$ cat src/rtl/shift_add_mult_ctrl.sv
// Control FSM for a sequential shift-add multiplier: load, then WIDTH add/shift pairs, then done.
// Optional macro MULT_CTRL_DONE_HOLD_EN keeps DONE asserted until start is released (four-phase handshake).
module shift_add_mult_ctrl #(
  parameter int WIDTH = 4,
  parameter int CNT_W = $clog2(WIDTH)
) (
  input  logic             clk,
  input  logic             rst,
  input  logic             start,
  input  logic             q0,
  output logic             ld_a,
  output logic             ld_q,
  output logic             clr_p,
  output logic             ld_p,
  output logic             sh_pq,
  output logic             busy,
  output logic             done,
  output logic [CNT_W-1:0] iter
);

  // Handshake: start is a request sampled only in IDLE; done marks {P,Q} valid.
  // Requests seen while busy or in DONE are dropped, never queued.
  typedef enum logic [2:0] {
    S_IDLE  = 3'd0,
    S_LOAD  = 3'd1,
    S_ADD   = 3'd2,
    S_SHIFT = 3'd3,
    S_DONE  = 3'd4
  } state_t;

  localparam logic [CNT_W-1:0] LAST_ITER = CNT_W'(WIDTH - 1);

  state_t           state, state_nxt;
  logic [CNT_W-1:0] iter_nxt;

  always_ff @(posedge clk or posedge rst) begin
    if (rst) begin
      state <= S_IDLE;
      iter  <= '0;
    end else begin
      state <= state_nxt;
      iter  <= iter_nxt;
    end
  end

  always_comb begin
    state_nxt = state;
    iter_nxt  = iter;
    case (state)
      S_IDLE: begin
        if (start) state_nxt = S_LOAD;
      end
      S_LOAD: begin
        state_nxt = S_ADD;
        iter_nxt  = '0;
      end
      S_ADD: begin
        state_nxt = S_SHIFT;
      end
      S_SHIFT: begin
        if (iter == LAST_ITER) begin
          state_nxt = S_DONE;
          iter_nxt  = '0;
        end else begin
          state_nxt = S_ADD;
          iter_nxt  = iter + CNT_W'(1);
        end
      end
      S_DONE: begin
`ifdef MULT_CTRL_DONE_HOLD_EN
        if (!start) state_nxt = S_IDLE;
`else
        state_nxt = S_IDLE;
`endif
      end
      default: begin
        state_nxt = S_IDLE;
        iter_nxt  = '0;
      end
    endcase
  end

  // ld_p is the only output that looks past the state, gating the add on the multiplier LSB.
  always_comb begin
    ld_a  = 1'b0;
    ld_q  = 1'b0;
    clr_p = 1'b0;
    ld_p  = 1'b0;
    sh_pq = 1'b0;
    busy  = 1'b0;
    done  = 1'b0;
    case (state)
      S_LOAD: begin
        ld_a  = 1'b1;
        ld_q  = 1'b1;
        clr_p = 1'b1;
        busy  = 1'b1;
      end
      S_ADD: begin
        ld_p = q0;
        busy = 1'b1;
      end
      S_SHIFT: begin
        sh_pq = 1'b1;
        busy  = 1'b1;
      end
      S_DONE: begin
        done = 1'b1;
      end
      default: begin
        busy = 1'b0;
      end
    endcase
  end

endmodule

$ cat config.mk
export PLATFORM = ihp-sg13g2
export DESIGN_NAME = shift_add_mult_ctrl
export DESIGN_NICKNAME = d
export VERILOG_FILES = /design/src/rtl/shift_add_mult_ctrl.sv
export SDC_FILE = /design/constraint.sdc
export NUM_CORES = 1
export LEC_CHECK = 0
export BUFFER_PORTS_ARGS = -buffer_cell sg13g2_buf_4
export CAP_MARGIN = 20
export CORE_AREA = 18 18 81 84
export DETAILED_ROUTE_END_ITERATION = 6
export DIE_AREA = 0 0 99 102
export SETUP_SLACK_MARGIN = 0.1
export SYNTH_ARGS = -nofsm -noshare
export SYNTH_HDL_FRONTEND = slang
export SYNTH_SLANG_ARGS = --single-unit
$ cat constraint.sdc
create_clock -name clk -period 0.8 [get_ports clk]
set_input_delay 0.04 -clock clk [delete_from_list [all_inputs] [get_ports clk]]
set_output_delay 0.04 -clock clk [all_outputs]
set_load 0.005 [all_outputs]
==> flow_metrics.env, run 1 <==
export IMPL_outcome="finished, final reports clean"
export IMPL_fillers=294
export IMPL_nNetsFinal=55
export IMPL_clockRootBuffer="buf_2"
export IMPL_layout_min_cycle_time_ps=740
export IMPL_power_net_switching_uw=341
export IMPL_clock_fmax_mhz=1350
export IMPL_synth_top_area_share_pct=53.4
export IMPL_ys_seq_elements=5
export IMPL_drive_above_1_share_pct=50.0
export IMPL_syn_avg_cell_area_um2=15.3
export IMPL_grt_max_degree=8
export IMPL_die_y_um=102
export IMPL_min_path_cells=3
export IMPL_port_buffers=12
export IMPL_finalSetupViolCount=0
export IMPL_drv_slew=0
export IMPL_cap_violations=0
export IMPL_coreArea_mm2=0.00401
export IMPL_metal3_length_um=607
export IMPL_leakage_uw=0.209
export IMPL_maxSlewHeadroom_pct=94.1
export IMPL_critical_path_arrival_ps=770
export IMPL_synthCells=30
export IMPL_cp_required_ps=830
export IMPL_intPower_uw=868
export IMPL_htree_levels=1
export IMPL_fin_crit_sh_pct=92.5
export IMPL_tritoncts="done"
export IMPL_die_area_mm2=0.0101
export IMPL_vdd_drop_max_v=0.00642
export IMPL_yosys_cell_count_top_type="dfrbpq_1"
export IMPL_path_clk_slew_ps=30
export IMPL_yosysTopAreaCell="dfrbpq_1"
export IMPL_p_seq_share_pct=48.0
export IMPL_wl_per_cell_um=22.9
export IMPL_synth_area_mux_share_pct=0
export IMPL_hold_viol_final=0
export IMPL_combinationalPowerShare_pct=40.3
export IMPL_ant_nets=0
export IMPL_rows=17
export IMPL_routed_wl_um=1140
export IMPL_grt_pass1_vias=279
export IMPL_drt_initial_drc_count=48
export IMPL_synth_warnings=1
export IMPL_grtUsageTotal_pct=1.70
export IMPL_path_max_fanout=6
export IMPL_max_stage_delay_ps=220
export IMPL_synth_xor_area_share_pct=0
export IMPL_vias=255
export IMPL_cts_sinks=5
export IMPL_cp_depth=4
export IMPL_syn_area_um2=459
export IMPL_boundaryPins=13
export IMPL_fin_skew_ps=5.10
export IMPL_yosys_area_share_simple_pct=29.2
export IMPL_wl_metal4_um=18
export IMPL_synth_compound_area_share_pct=9.49
export IMPL_crit_slowest_cell="dfrbpq_2"
export IMPL_tns_ps=0
export IMPL_p_per_area_mw_per_mm2=1630
export IMPL_via_per_inst=5.10
export IMPL_drt_metal2_wl_um=518
export IMPL_fin_total_pwr_uw=1210
export IMPL_cts_buffers=3
export IMPL_ys_seq_area_share_pct=53.4
export IMPL_clk_path_buf_depth=2
export IMPL_synth_area_leaders="dfrbpq_1 53%, nor3_1 7.9%, nor2_1 6.3%, a21o_1 5.5%, inv_1 4.7%"
export IMPL_dr_max_layer_used="Metal4"
export IMPL_clkLatencyLatePin_ps=140
export IMPL_synth_fp_nets=34
export IMPL_crit_type="reg -> reg"
export IMPL_well_tap_count=0
export IMPL_setup_worst_path_start_class="register"
export IMPL_synth_comb_area_leader="simple AND/OR/NAND/NOR gates"
export IMPL_routabilityCongestion=0.475
export IMPL_ys_flop_type="dfrbpq_1"
export IMPL_reg2reg_depth=4
export IMPL_cp_num_buf_inv=2
export IMPL_rsz0062_at_grt="yes"
export IMPL_path_delay_family="simple AND/OR/NAND/NOR gates"
export IMPL_worstHoldPathType="in -> reg"
export IMPL_end_kind="register"
export IMPL_sw_frac_of_total_pct=28.2
export IMPL_antenna_found_initial=0
export IMPL_antenna_cells=0
export IMPL_grt_overflow=0
export IMPL_die_w_um=99
export IMPL_start_util_pct=11.4
export IMPL_ys_top_cells_by_count="5 x dfrbpq_1, 4 x inv_1, 4 x nor2_1, 4 x nor3_1"
export IMPL_drv_fanout=0
export IMPL_pwr_share_clk_pct=11.7
export IMPL_syn2layout_area_growth_pct=62.1
export IMPL_grt_pass1_wl_um=1740
export IMPL_dr_pass1_iters=3
export IMPL_tightest_slew_ps=148
export IMPL_cp_cell_sequence="buf_2, buf_1, nand4_1, and2_1"
export IMPL_drc=0
export IMPL_yosys_cell_types_count=13
## registers in the layout, indices dropped and copies added, names as in the netlist
name   flops
iter       2
state      3
## routing by layer
| metal | global-route usage, % | vias up |
|---|---|---|
| Metal1 | - | 140 |
| Metal2 | 3.10 | 111 |
| Metal3 | 3.60 | 4 |
| Metal4 | 0 | 0 |
| Metal5 | 0 | - |
## logic make-up after synthesis
group                  after synthesis
buffers and inverters                6
AOI/OAI and AO/OA                    4
DFF                                  5
and+or+nand+nor                     15
## power groups by stage
stage	Combinational [uW]	Sequential (uW)	Clock, uW
2_1_floorplan	165	548	0
3_3_place_gp	366	568	0
3_5_place_dp	374	566	0
4_1_cts	415	569	147
5_1_grt	541	590	159
6_report	488	580	141
## area by class of cell
type,instances,area (um^2),share of cell area (%)
Timing Repair Buffer,18,247,33.2
Multi-Input combinational cell,19,189,25.4
Clock inverter,1,5.44,0.732
Inverter,4,25.4,3.41
Sequential cell,5,250,33.7
Clock buffer,3,27.2,3.66
## layout by cell type, fill, tap and decap left out, types with 2 or more instances in the layout
master / count
buf_2: 5
nor2_1: 3
buf_4: 11
dfrbpq_1: 2
buf_1: 3
dfrbpq_2: 3
nand2_1: 2
inv_1: 3
and2_1: 2
nor3_1: 3
inv_2: 2
a21o_1: 2
buf_8: 2
## worst min-delay path, delay by kind of cell
| kind | cells | cell delay (ps) |
|---|---|---|
| AND/OR/NAND/NOR | 2 | 90 |
| buffers and inverters | 1 | 60 |
## final timing paths
path	startpoint	end	slack (ps)
min reg2reg	state[0]$_DFFE_PP0P_	state[0]$_DFFE_PP0P_	320
max reg2reg	state[1]$_DFFE_PP0P_	state[1]$_DFFE_PP0P_	60
min in group asynchronous	rst	state[2]$_DFFE_PP0P_	190
min	start	state[0]$_DFFE_PP0P_	80
max	state[1]$_DFFE_PP0P_	state[1]$_DFFE_PP0P_	60
max in group asynchronous	rst	state[0]$_DFFE_PP0P_	580
## through the flow
stage | std cells | setup WS (ps) | area, um^2 | hold WS [ps] | utilization, %
6_report | 50 | 59.8 | 744 | 82.1 | 18.6
5_1_grt | 50 | 18.1 | 744 | 91.5 | 18.6
3_5_place_dp | 41 | 78.8 | 626 | 230 | 15.6
2_1_floorplan | 30 | 149 | 459 | 139 | -
3_3_place_gp | 41 | 104 | 626 | 220 | 15.6
4_1_cts | 48 | 62.6 | 709 | 77.6 | 17.7
## timing repair
action / in CTS / in global routing
hold buffers: 0 / 0
setup buffers: 3 / 2
pin swaps: 2 / 1
endpoints found under the setup margin: 9 / 11
gates resized for setup: 6 / 6
cloned: 0 / 0
No activity file was read; power rests on OpenSTA's default activity.
==> inputs of run 2 (changes only) <==
--- a/config.mk
+++ b/config.mk
@@ -5,6 +5,7 @@
 export SDC_FILE = /design/constraint.sdc
 export NUM_CORES = 1
 export LEC_CHECK = 0
+export ABC_AREA = 1
 export BUFFER_PORTS_ARGS = -buffer_cell sg13g2_buf_4
 export CAP_MARGIN = 20
 export CORE_AREA = 18 18 81 84
==> run 2 against run 1 <==
- final cell count is 14% higher
- largest power group is now combinational cells
- cell area grew 7.8%
- wire length is 8.3% higher
- worst hold slack better by 18 ps
- synthesized area increased by 1.6%
- die area did not move
- power up 9.0%
- count of clock-buffer cells in the layout did not move
- combinational power is 24% higher
- clock skew fell by 4.8 ps
==> flow_metrics.env, run 2 <==
export IMPL_cts_buffers=3
export IMPL_dp_hpwl_um=878
export IMPL_grt_pass1_wl_um=1920
export IMPL_hold_viol_final=0
export IMPL_via_per_inst=4.79
export IMPL_coreArea_mm2=0.00401
export IMPL_worstHoldPathType="in -> reg"
export IMPL_drt_initial_drc_count=8
export IMPL_top_regs="state: 3 flops, iter: 2 flops"
export IMPL_path_delay_family="flip-flops"
export IMPL_antenna_cells=0
export IMPL_well_tap_count=0
export IMPL_synth_compound_area_share_pct=7.78
export IMPL_dp_slack_ps=42.4
export IMPL_intPower_uw=914
export IMPL_crit_slowest_cell="dfrbpq_2"
export IMPL_ys_top_cells_by_count="6 x nand2_1, 5 x dfrbpq_1, 4 x inv_1"
export IMPL_synth_area_leaders="dfrbpq_1 53%, nand2_1 9.3%, nor3_1 5.8%, inv_1 4.7%, nor2_1 4.7%"
export IMPL_holdWs_ps=99.6
export IMPL_leakage_uw=0.203
export IMPL_synth_comb_area_leader="simple AND/OR/NAND/NOR gates"
export IMPL_synth_fp_nets=37
export IMPL_p_seq_share_pct=43.2
export IMPL_layout_min_cycle_time_ps=717
export IMPL_clkLatencyLatePin_ps=140
export IMPL_sw_frac_of_total_pct=30.6
export IMPL_cp_required_ps=760
export IMPL_cts_sinks=5
export IMPL_start_util_pct=11.6
export IMPL_fin_skew_ps=0.340
export IMPL_cts_hold_buffers=0
export IMPL_antenna_found_initial=0
export IMPL_synth_warnings=1
export IMPL_grt_pass1_vias=310
export IMPL_final_cell_mix="13 x buf_4, 6 x buf_1, 5 x nand2_1, 5 x buf_2, 4 x inv_1"
export IMPL_synth_xor_area_share_pct=0
export IMPL_drv_fanout=0
export IMPL_cap_violations=0
export IMPL_cp_cell_sequence="buf_1, nor3_1, buf_4"
export IMPL_syn_avg_cell_area_um2=14.1
export IMPL_combinationalPowerShare_pct=46.0
export IMPL_vdd_drop_max_v=0.00648
export IMPL_synthCells=33
export IMPL_syn_area_um2=466
export IMPL_boundaryPins=13
export IMPL_p_per_area_mw_per_mm2=1640
export IMPL_clockRootBuffer="buf_2"
export IMPL_ys_flop_type="dfrbpq_1"
export IMPL_yosys_cell_count_top_type="nand2_1"
export IMPL_r2r_setup_slack_ps=90
export IMPL_path_clk_slew_ps=40
export IMPL_drc=0
export IMPL_rows=17
export IMPL_tritoncts="done"
export IMPL_die_y_um=102
export IMPL_finalSetupViolCount=0
export IMPL_port_buffers=12
export IMPL_ys_seq_elements=5
export IMPL_outcome="finished, final reports clean"
export IMPL_yosysTopAreaCell="dfrbpq_1"
export IMPL_hp_start="start"
export IMPL_ys_seq_area_share_pct=52.5
export IMPL_htree_levels=1
export IMPL_grt_max_degree=8
export IMPL_path_max_fanout=3
export IMPL_drv_slew=0
export IMPL_clock_fmax_mhz=1390
export IMPL_pwr_share_clk_pct=10.8
export IMPL_rsz0062_at_grt="yes"
export IMPL_die_w_um=99
export IMPL_crit_reg2reg_launch="state[1]$_DFFE_PP0P_"
export IMPL_syn2layout_area_growth_pct=72.0
export IMPL_tns_ps=0
export IMPL_setup_slack_ps=82.6
export IMPL_dr_pass1_iters=2
export IMPL_synth_top_area_share_pct=52.5
export IMPL_yosys_area_share_simple_pct=29.6
export IMPL_drive_above_1_share_pct=52.6
export IMPL_die_area_mm2=0.0101
export IMPL_vias=273
export IMPL_maxSlewHeadroom_pct=94.4
export IMPL_largest_register_ffs=3
export IMPL_yosys_cell_types_count=12
export IMPL_startpoint="state[0]$_DFFE_PP0P_"
export IMPL_ant_nets=0
export IMPL_cp_num_buf_inv=2
export IMPL_routed_wl_um=1240
export IMPL_clk_path_buf_depth=2
export IMPL_grtUsageTotal_pct=1.88
export IMPL_nNetsFinal=62
export IMPL_fin_crit_sh_pct=89.7
export IMPL_synth_area_mux_share_pct=0
export IMPL_setup_worst_path_start_class="register"
export IMPL_crit_type="reg -> out"
export IMPL_final_common_cell="buf_4"
export IMPL_grt_overflow=0
export IMPL_critical_path_arrival_ps=680
export IMPL_regMostFlops="state"
export IMPL_max_stage_delay_ps=200
export IMPL_end_kind="primary output"
export IMPL_tightest_slew_ps=141
export IMPL_routabilityCongestion=0.466
export IMPL_power_net_switching_uw=404
export IMPL_wl_per_cell_um=21.7
==> run 2: cell count changes after synthesis, sizes merged, moves of 2 or more <==
cell,before,now
a21o,2,0
and2,2,0
nand2,2,6
nand3,0,2
nor2b,0,2
==> run 2: worst reg2reg max path, stage delays in order (launching register included) <==
cell,delay (ps)
dfrbpq_2,220
nand3_1,110
buf_1,90
buf_1,70
buf_1,70
nand2_1,40
==> run 2: power by group through the flow <==
stage	clock, uW	combinational (uW)	sequential [uW]
6_report	143	607	569
3_5_place_dp	0	435	558
4_1_cts	144	526	567
5_1_grt	162	677	582
2_1_floorplan	0	196	537
3_3_place_gp	0	425	553
==> run 2: kinds of logic after synthesis <==
group	count (synthesis)
flip-flops	5
AND/OR/NAND/NOR	17
AO/OA/AOI/OAI	4
buffers and inverters	7
==> run 2: through the flow <==
stage               area (um^2)  power (uW)  utilization, %  cells
global route                802        1420            20.0     57
global placement            626         977            15.6     43
finish                      802        1320            20.0     57
CTS                         728        1240            18.1     54
detailed placement          626         993            15.6     43
floorplan                   466         733               -     33
==> run 2: area by class of cell <==
type | count | area [um^2]
multi-input combinational | 21 | 207
timing repair buffer | 22 | 274
inverter | 5 | 38.1
clock buffer | 3 | 27.2
sequential | 5 | 250
fill | 306 | 3210
clock inverter | 1 | 5.44
==> run 2: path summary, 6_finish.rpt <==
check | cells after the start | end
max | 3 | done
min | 3 | state[0]$_DFFE_PP0P_
max reg2reg | 5 | state[1]$_DFFE_PP0P_
min reg2reg | 2 | iter[1]$_DFFE_PP0N_
max in group asynchronous | 2 | state[1]$_DFFE_PP0P_
min in group asynchronous | 2 | state[0]$_DFFE_PP0P_
==> run 2: layer usage <==
layer	routed length, um	track usage (%)	up-vias
Metal1	-	-	153
Metal2	652	4.28	118
Metal3	584	3.31	2
Metal4	2	0	0
Metal5	0	0	-
==> run 2: repair_timing <==
item | 4_1_cts | 5_1_grt
pin swaps | 2 | 1
endpoints found under the hold margin | 0 | 0
resized for setup | 6 | 9
endpoints found under the setup margin | 9 | 12
setup buffers | 7 | 3
==> inputs of run 3 (changes only) <==
--- a/config.mk
+++ b/config.mk
@@ -9,6 +9,8 @@
 export BUFFER_PORTS_ARGS = -buffer_cell sg13g2_buf_4
 export CAP_MARGIN = 20
 export CORE_AREA = 18 18 81 84
+export CTS_BUF_LIST = sg13g2_buf_4
+export CTS_CLUSTER_DIAMETER = 120
 export DETAILED_ROUTE_END_ITERATION = 6
 export DIE_AREA = 0 0 99 102
 export SETUP_SLACK_MARGIN = 0.1
==> run 3 against run 2 <==
- register-to-register slack hardly changed
- worst hold slack worse by 22 ps
- highest routed layer unchanged
- cell area is 4.8% lower
- final cell count is 3.5% lower
- largest cell class is now flip-flops and latches
- count of clock-buffer cells in the layout stayed put
==> flow_metrics.env, run 3 (synthesis gave the netlist of run 2 again) <==
export IMPL_die_y_um=102
export IMPL_worstReg2RegEnd="state[1]$_DFFE_PP0P_"
export IMPL_finalSetupViolCount=0
export IMPL_crit_reg2reg_launch="state[0]$_DFFE_PP0P_"
export IMPL_syn2layout_area_growth_pct=63.8
export IMPL_wl_per_cell_um=21.6
export IMPL_min_path_cells=3
export IMPL_drive_above_1_share_pct=45.5
export IMPL_regMostFlops="state"
export IMPL_leakage_uw=0.206
export IMPL_end_kind="primary output"
export IMPL_grt_pass1_vias=310
export IMPL_path_clk_slew_ps=30
export IMPL_drc=0
export IMPL_drv_slew=0
export IMPL_setup_worst_path_start_class="register"
export IMPL_grt_max_degree=8
export IMPL_coreArea_mm2=0.00401
export IMPL_start_util_pct=11.6
export IMPL_antenna_found_initial=0
export IMPL_port_buffers=12
export IMPL_clock_fmax_mhz=1370
export IMPL_largest_register_ffs=3
export IMPL_final_cell_mix="15 x buf_4, 6 x nand2_1, 6 x buf_1"
export IMPL_grt_pass1_wl_um=1920
export IMPL_rsz0062_at_grt="yes"
export IMPL_critical_path_arrival_ps=690
export IMPL_boundaryPins=13
export IMPL_nNetsFinal=60
export IMPL_r2r_setup_slack_ps=80
export IMPL_multi_input_area_um2=191
export IMPL_cap_violations=0
export IMPL_fin_crit_sh_pct=91.1
export IMPL_cts_buffers=3
export IMPL_fin_skew_ps=0.716
export IMPL_final_util_pct=19.0
export IMPL_cts_sinks=5
export IMPL_drv_fanout=0
export IMPL_tightest_slew_ps=138
export IMPL_hold_end="state[0]$_DFFE_PP0P_"
export IMPL_clockRootBuffer="buf_4"
export IMPL_routabilityCongestion=0.466
export IMPL_vdd_drop_max_v=0.00674
export IMPL_grt_overflow=0
export IMPL_reg2reg_depth=6
export IMPL_path_max_fanout=3
export IMPL_worstHoldPathType="in -> reg"
export IMPL_vias=267
export IMPL_well_tap_count=0
export IMPL_crit_type="reg -> out"
export IMPL_maxSlewHeadroom_pct=94.5
export IMPL_clkLatencyLatePin_ps=160
export IMPL_htree_levels=1
export IMPL_grtUsageTotal_pct=1.88
export IMPL_cp_required_ps=760
export IMPL_ff_latch_area_um2=250
export IMPL_drt_initial_drc_count=8
export IMPL_clk_path_buf_depth=2
export IMPL_tns_ps=0
export IMPL_tritoncts="done"
export IMPL_ant_nets=0
export IMPL_die_area_mm2=0.0101
export IMPL_final_common_cell="buf_4"
export IMPL_hp_start="start"
export IMPL_via_per_inst=4.85
export IMPL_dr_pass1_iters=4
export IMPL_routed_wl_um=1190
export IMPL_cts_hold_buffers=0
export IMPL_layout_min_cycle_time_ps=729
export IMPL_die_w_um=99
export IMPL_fillers=304
export IMPL_top_regs="state: 3 flops, iter: 2 flops"
export IMPL_p_per_area_mw_per_mm2=1740
export IMPL_dp_hpwl_um=878
export IMPL_outcome="finished, final reports clean"
export IMPL_antenna_cells=0
export IMPL_rows=17
export IMPL_hold_viol_final=0
## run 3: changes by cell type in the layout (fill, tap and decap cells not counted), sizes merged
cell  previous run  this run
buf             25        23
## run 3: timing repair
action | in CTS | in global routing
pin swaps | 2 | 0
setup buffers | 7 | 1
gates resized for setup | 6 | 4
setup endpoints to repair | 9 | 12
## run 3: power breakdown
| group | total (uW) | switching [uW] | internal, uW |
|---|---|---|---|
| Sequential | 567 | 80.0 | 487 |
| Combinational | 557 | 239 | 318 |
| Clock | 207 | 67.1 | 140 |
## run 3: layer usage
layer	vias to the layer above	part of all wire [%]	track usage (%)	wire length, um
Metal1	150	-	-	-
Metal2	115	51	4.28	605
Metal3	2	49	3.31	577
Metal4	0	0.42	0	5
Metal5	-	0	0	0
## run 3: critical path, cell delays in order (launching register included)
cell and delay, ps:
dfrbpq_2 200, buf_1 80, nor3_1 130, buf_4 120
## run 3: final cells by class
class | instances | share of cell area (%)
flip-flops and latches | 5 | 32.8
clock buffers | 3 | 5.70
repair buffers | 20 | 30.9
clock inverters | 1 | 0.713
multi-input cells | 21 | 24.9
inverters | 5 | 4.99
## run 3: worst max-delay path by stage
stage | cells past startpoint | to | slack [ps] | start
floorplan | 5 | iter[1]$_DFFE_PP0N_ | 170 | state[2]$_DFFE_PP0P_
global placement | 4 | iter[1]$_DFFE_PP0N_ | 100 | state[1]$_DFFE_PP0P_
finish | 3 | done | 70 | state[0]$_DFFE_PP0P_
detailed placement | 4 | iter[1]$_DFFE_PP0N_ | 40 | state[1]$_DFFE_PP0P_
CTS | 4 | sh_pq | 70 | state[2]$_DFFE_PP0P_
global route | 3 | ld_p | 20 | state[1]$_DFFE_PP0P_
## run 3: stage by stage
step / std cells / total power [uW] / area, um^2 / setup WS (ps) / hold slack [ps]
after floorplan: 33 / 733 / 466 / 171 / 141
after global placement: 43 / 977 / 626 / 105 / 233
after detailed placement: 43 / 993 / 626 / 42.4 / 228
after CTS: 54 / 1300 / 744 / 71.1 / 70.9
after global routing: 55 / 1440 / 764 / 17.5 / 113
final: 55 / 1330 / 764 / 71.3 / 77.2
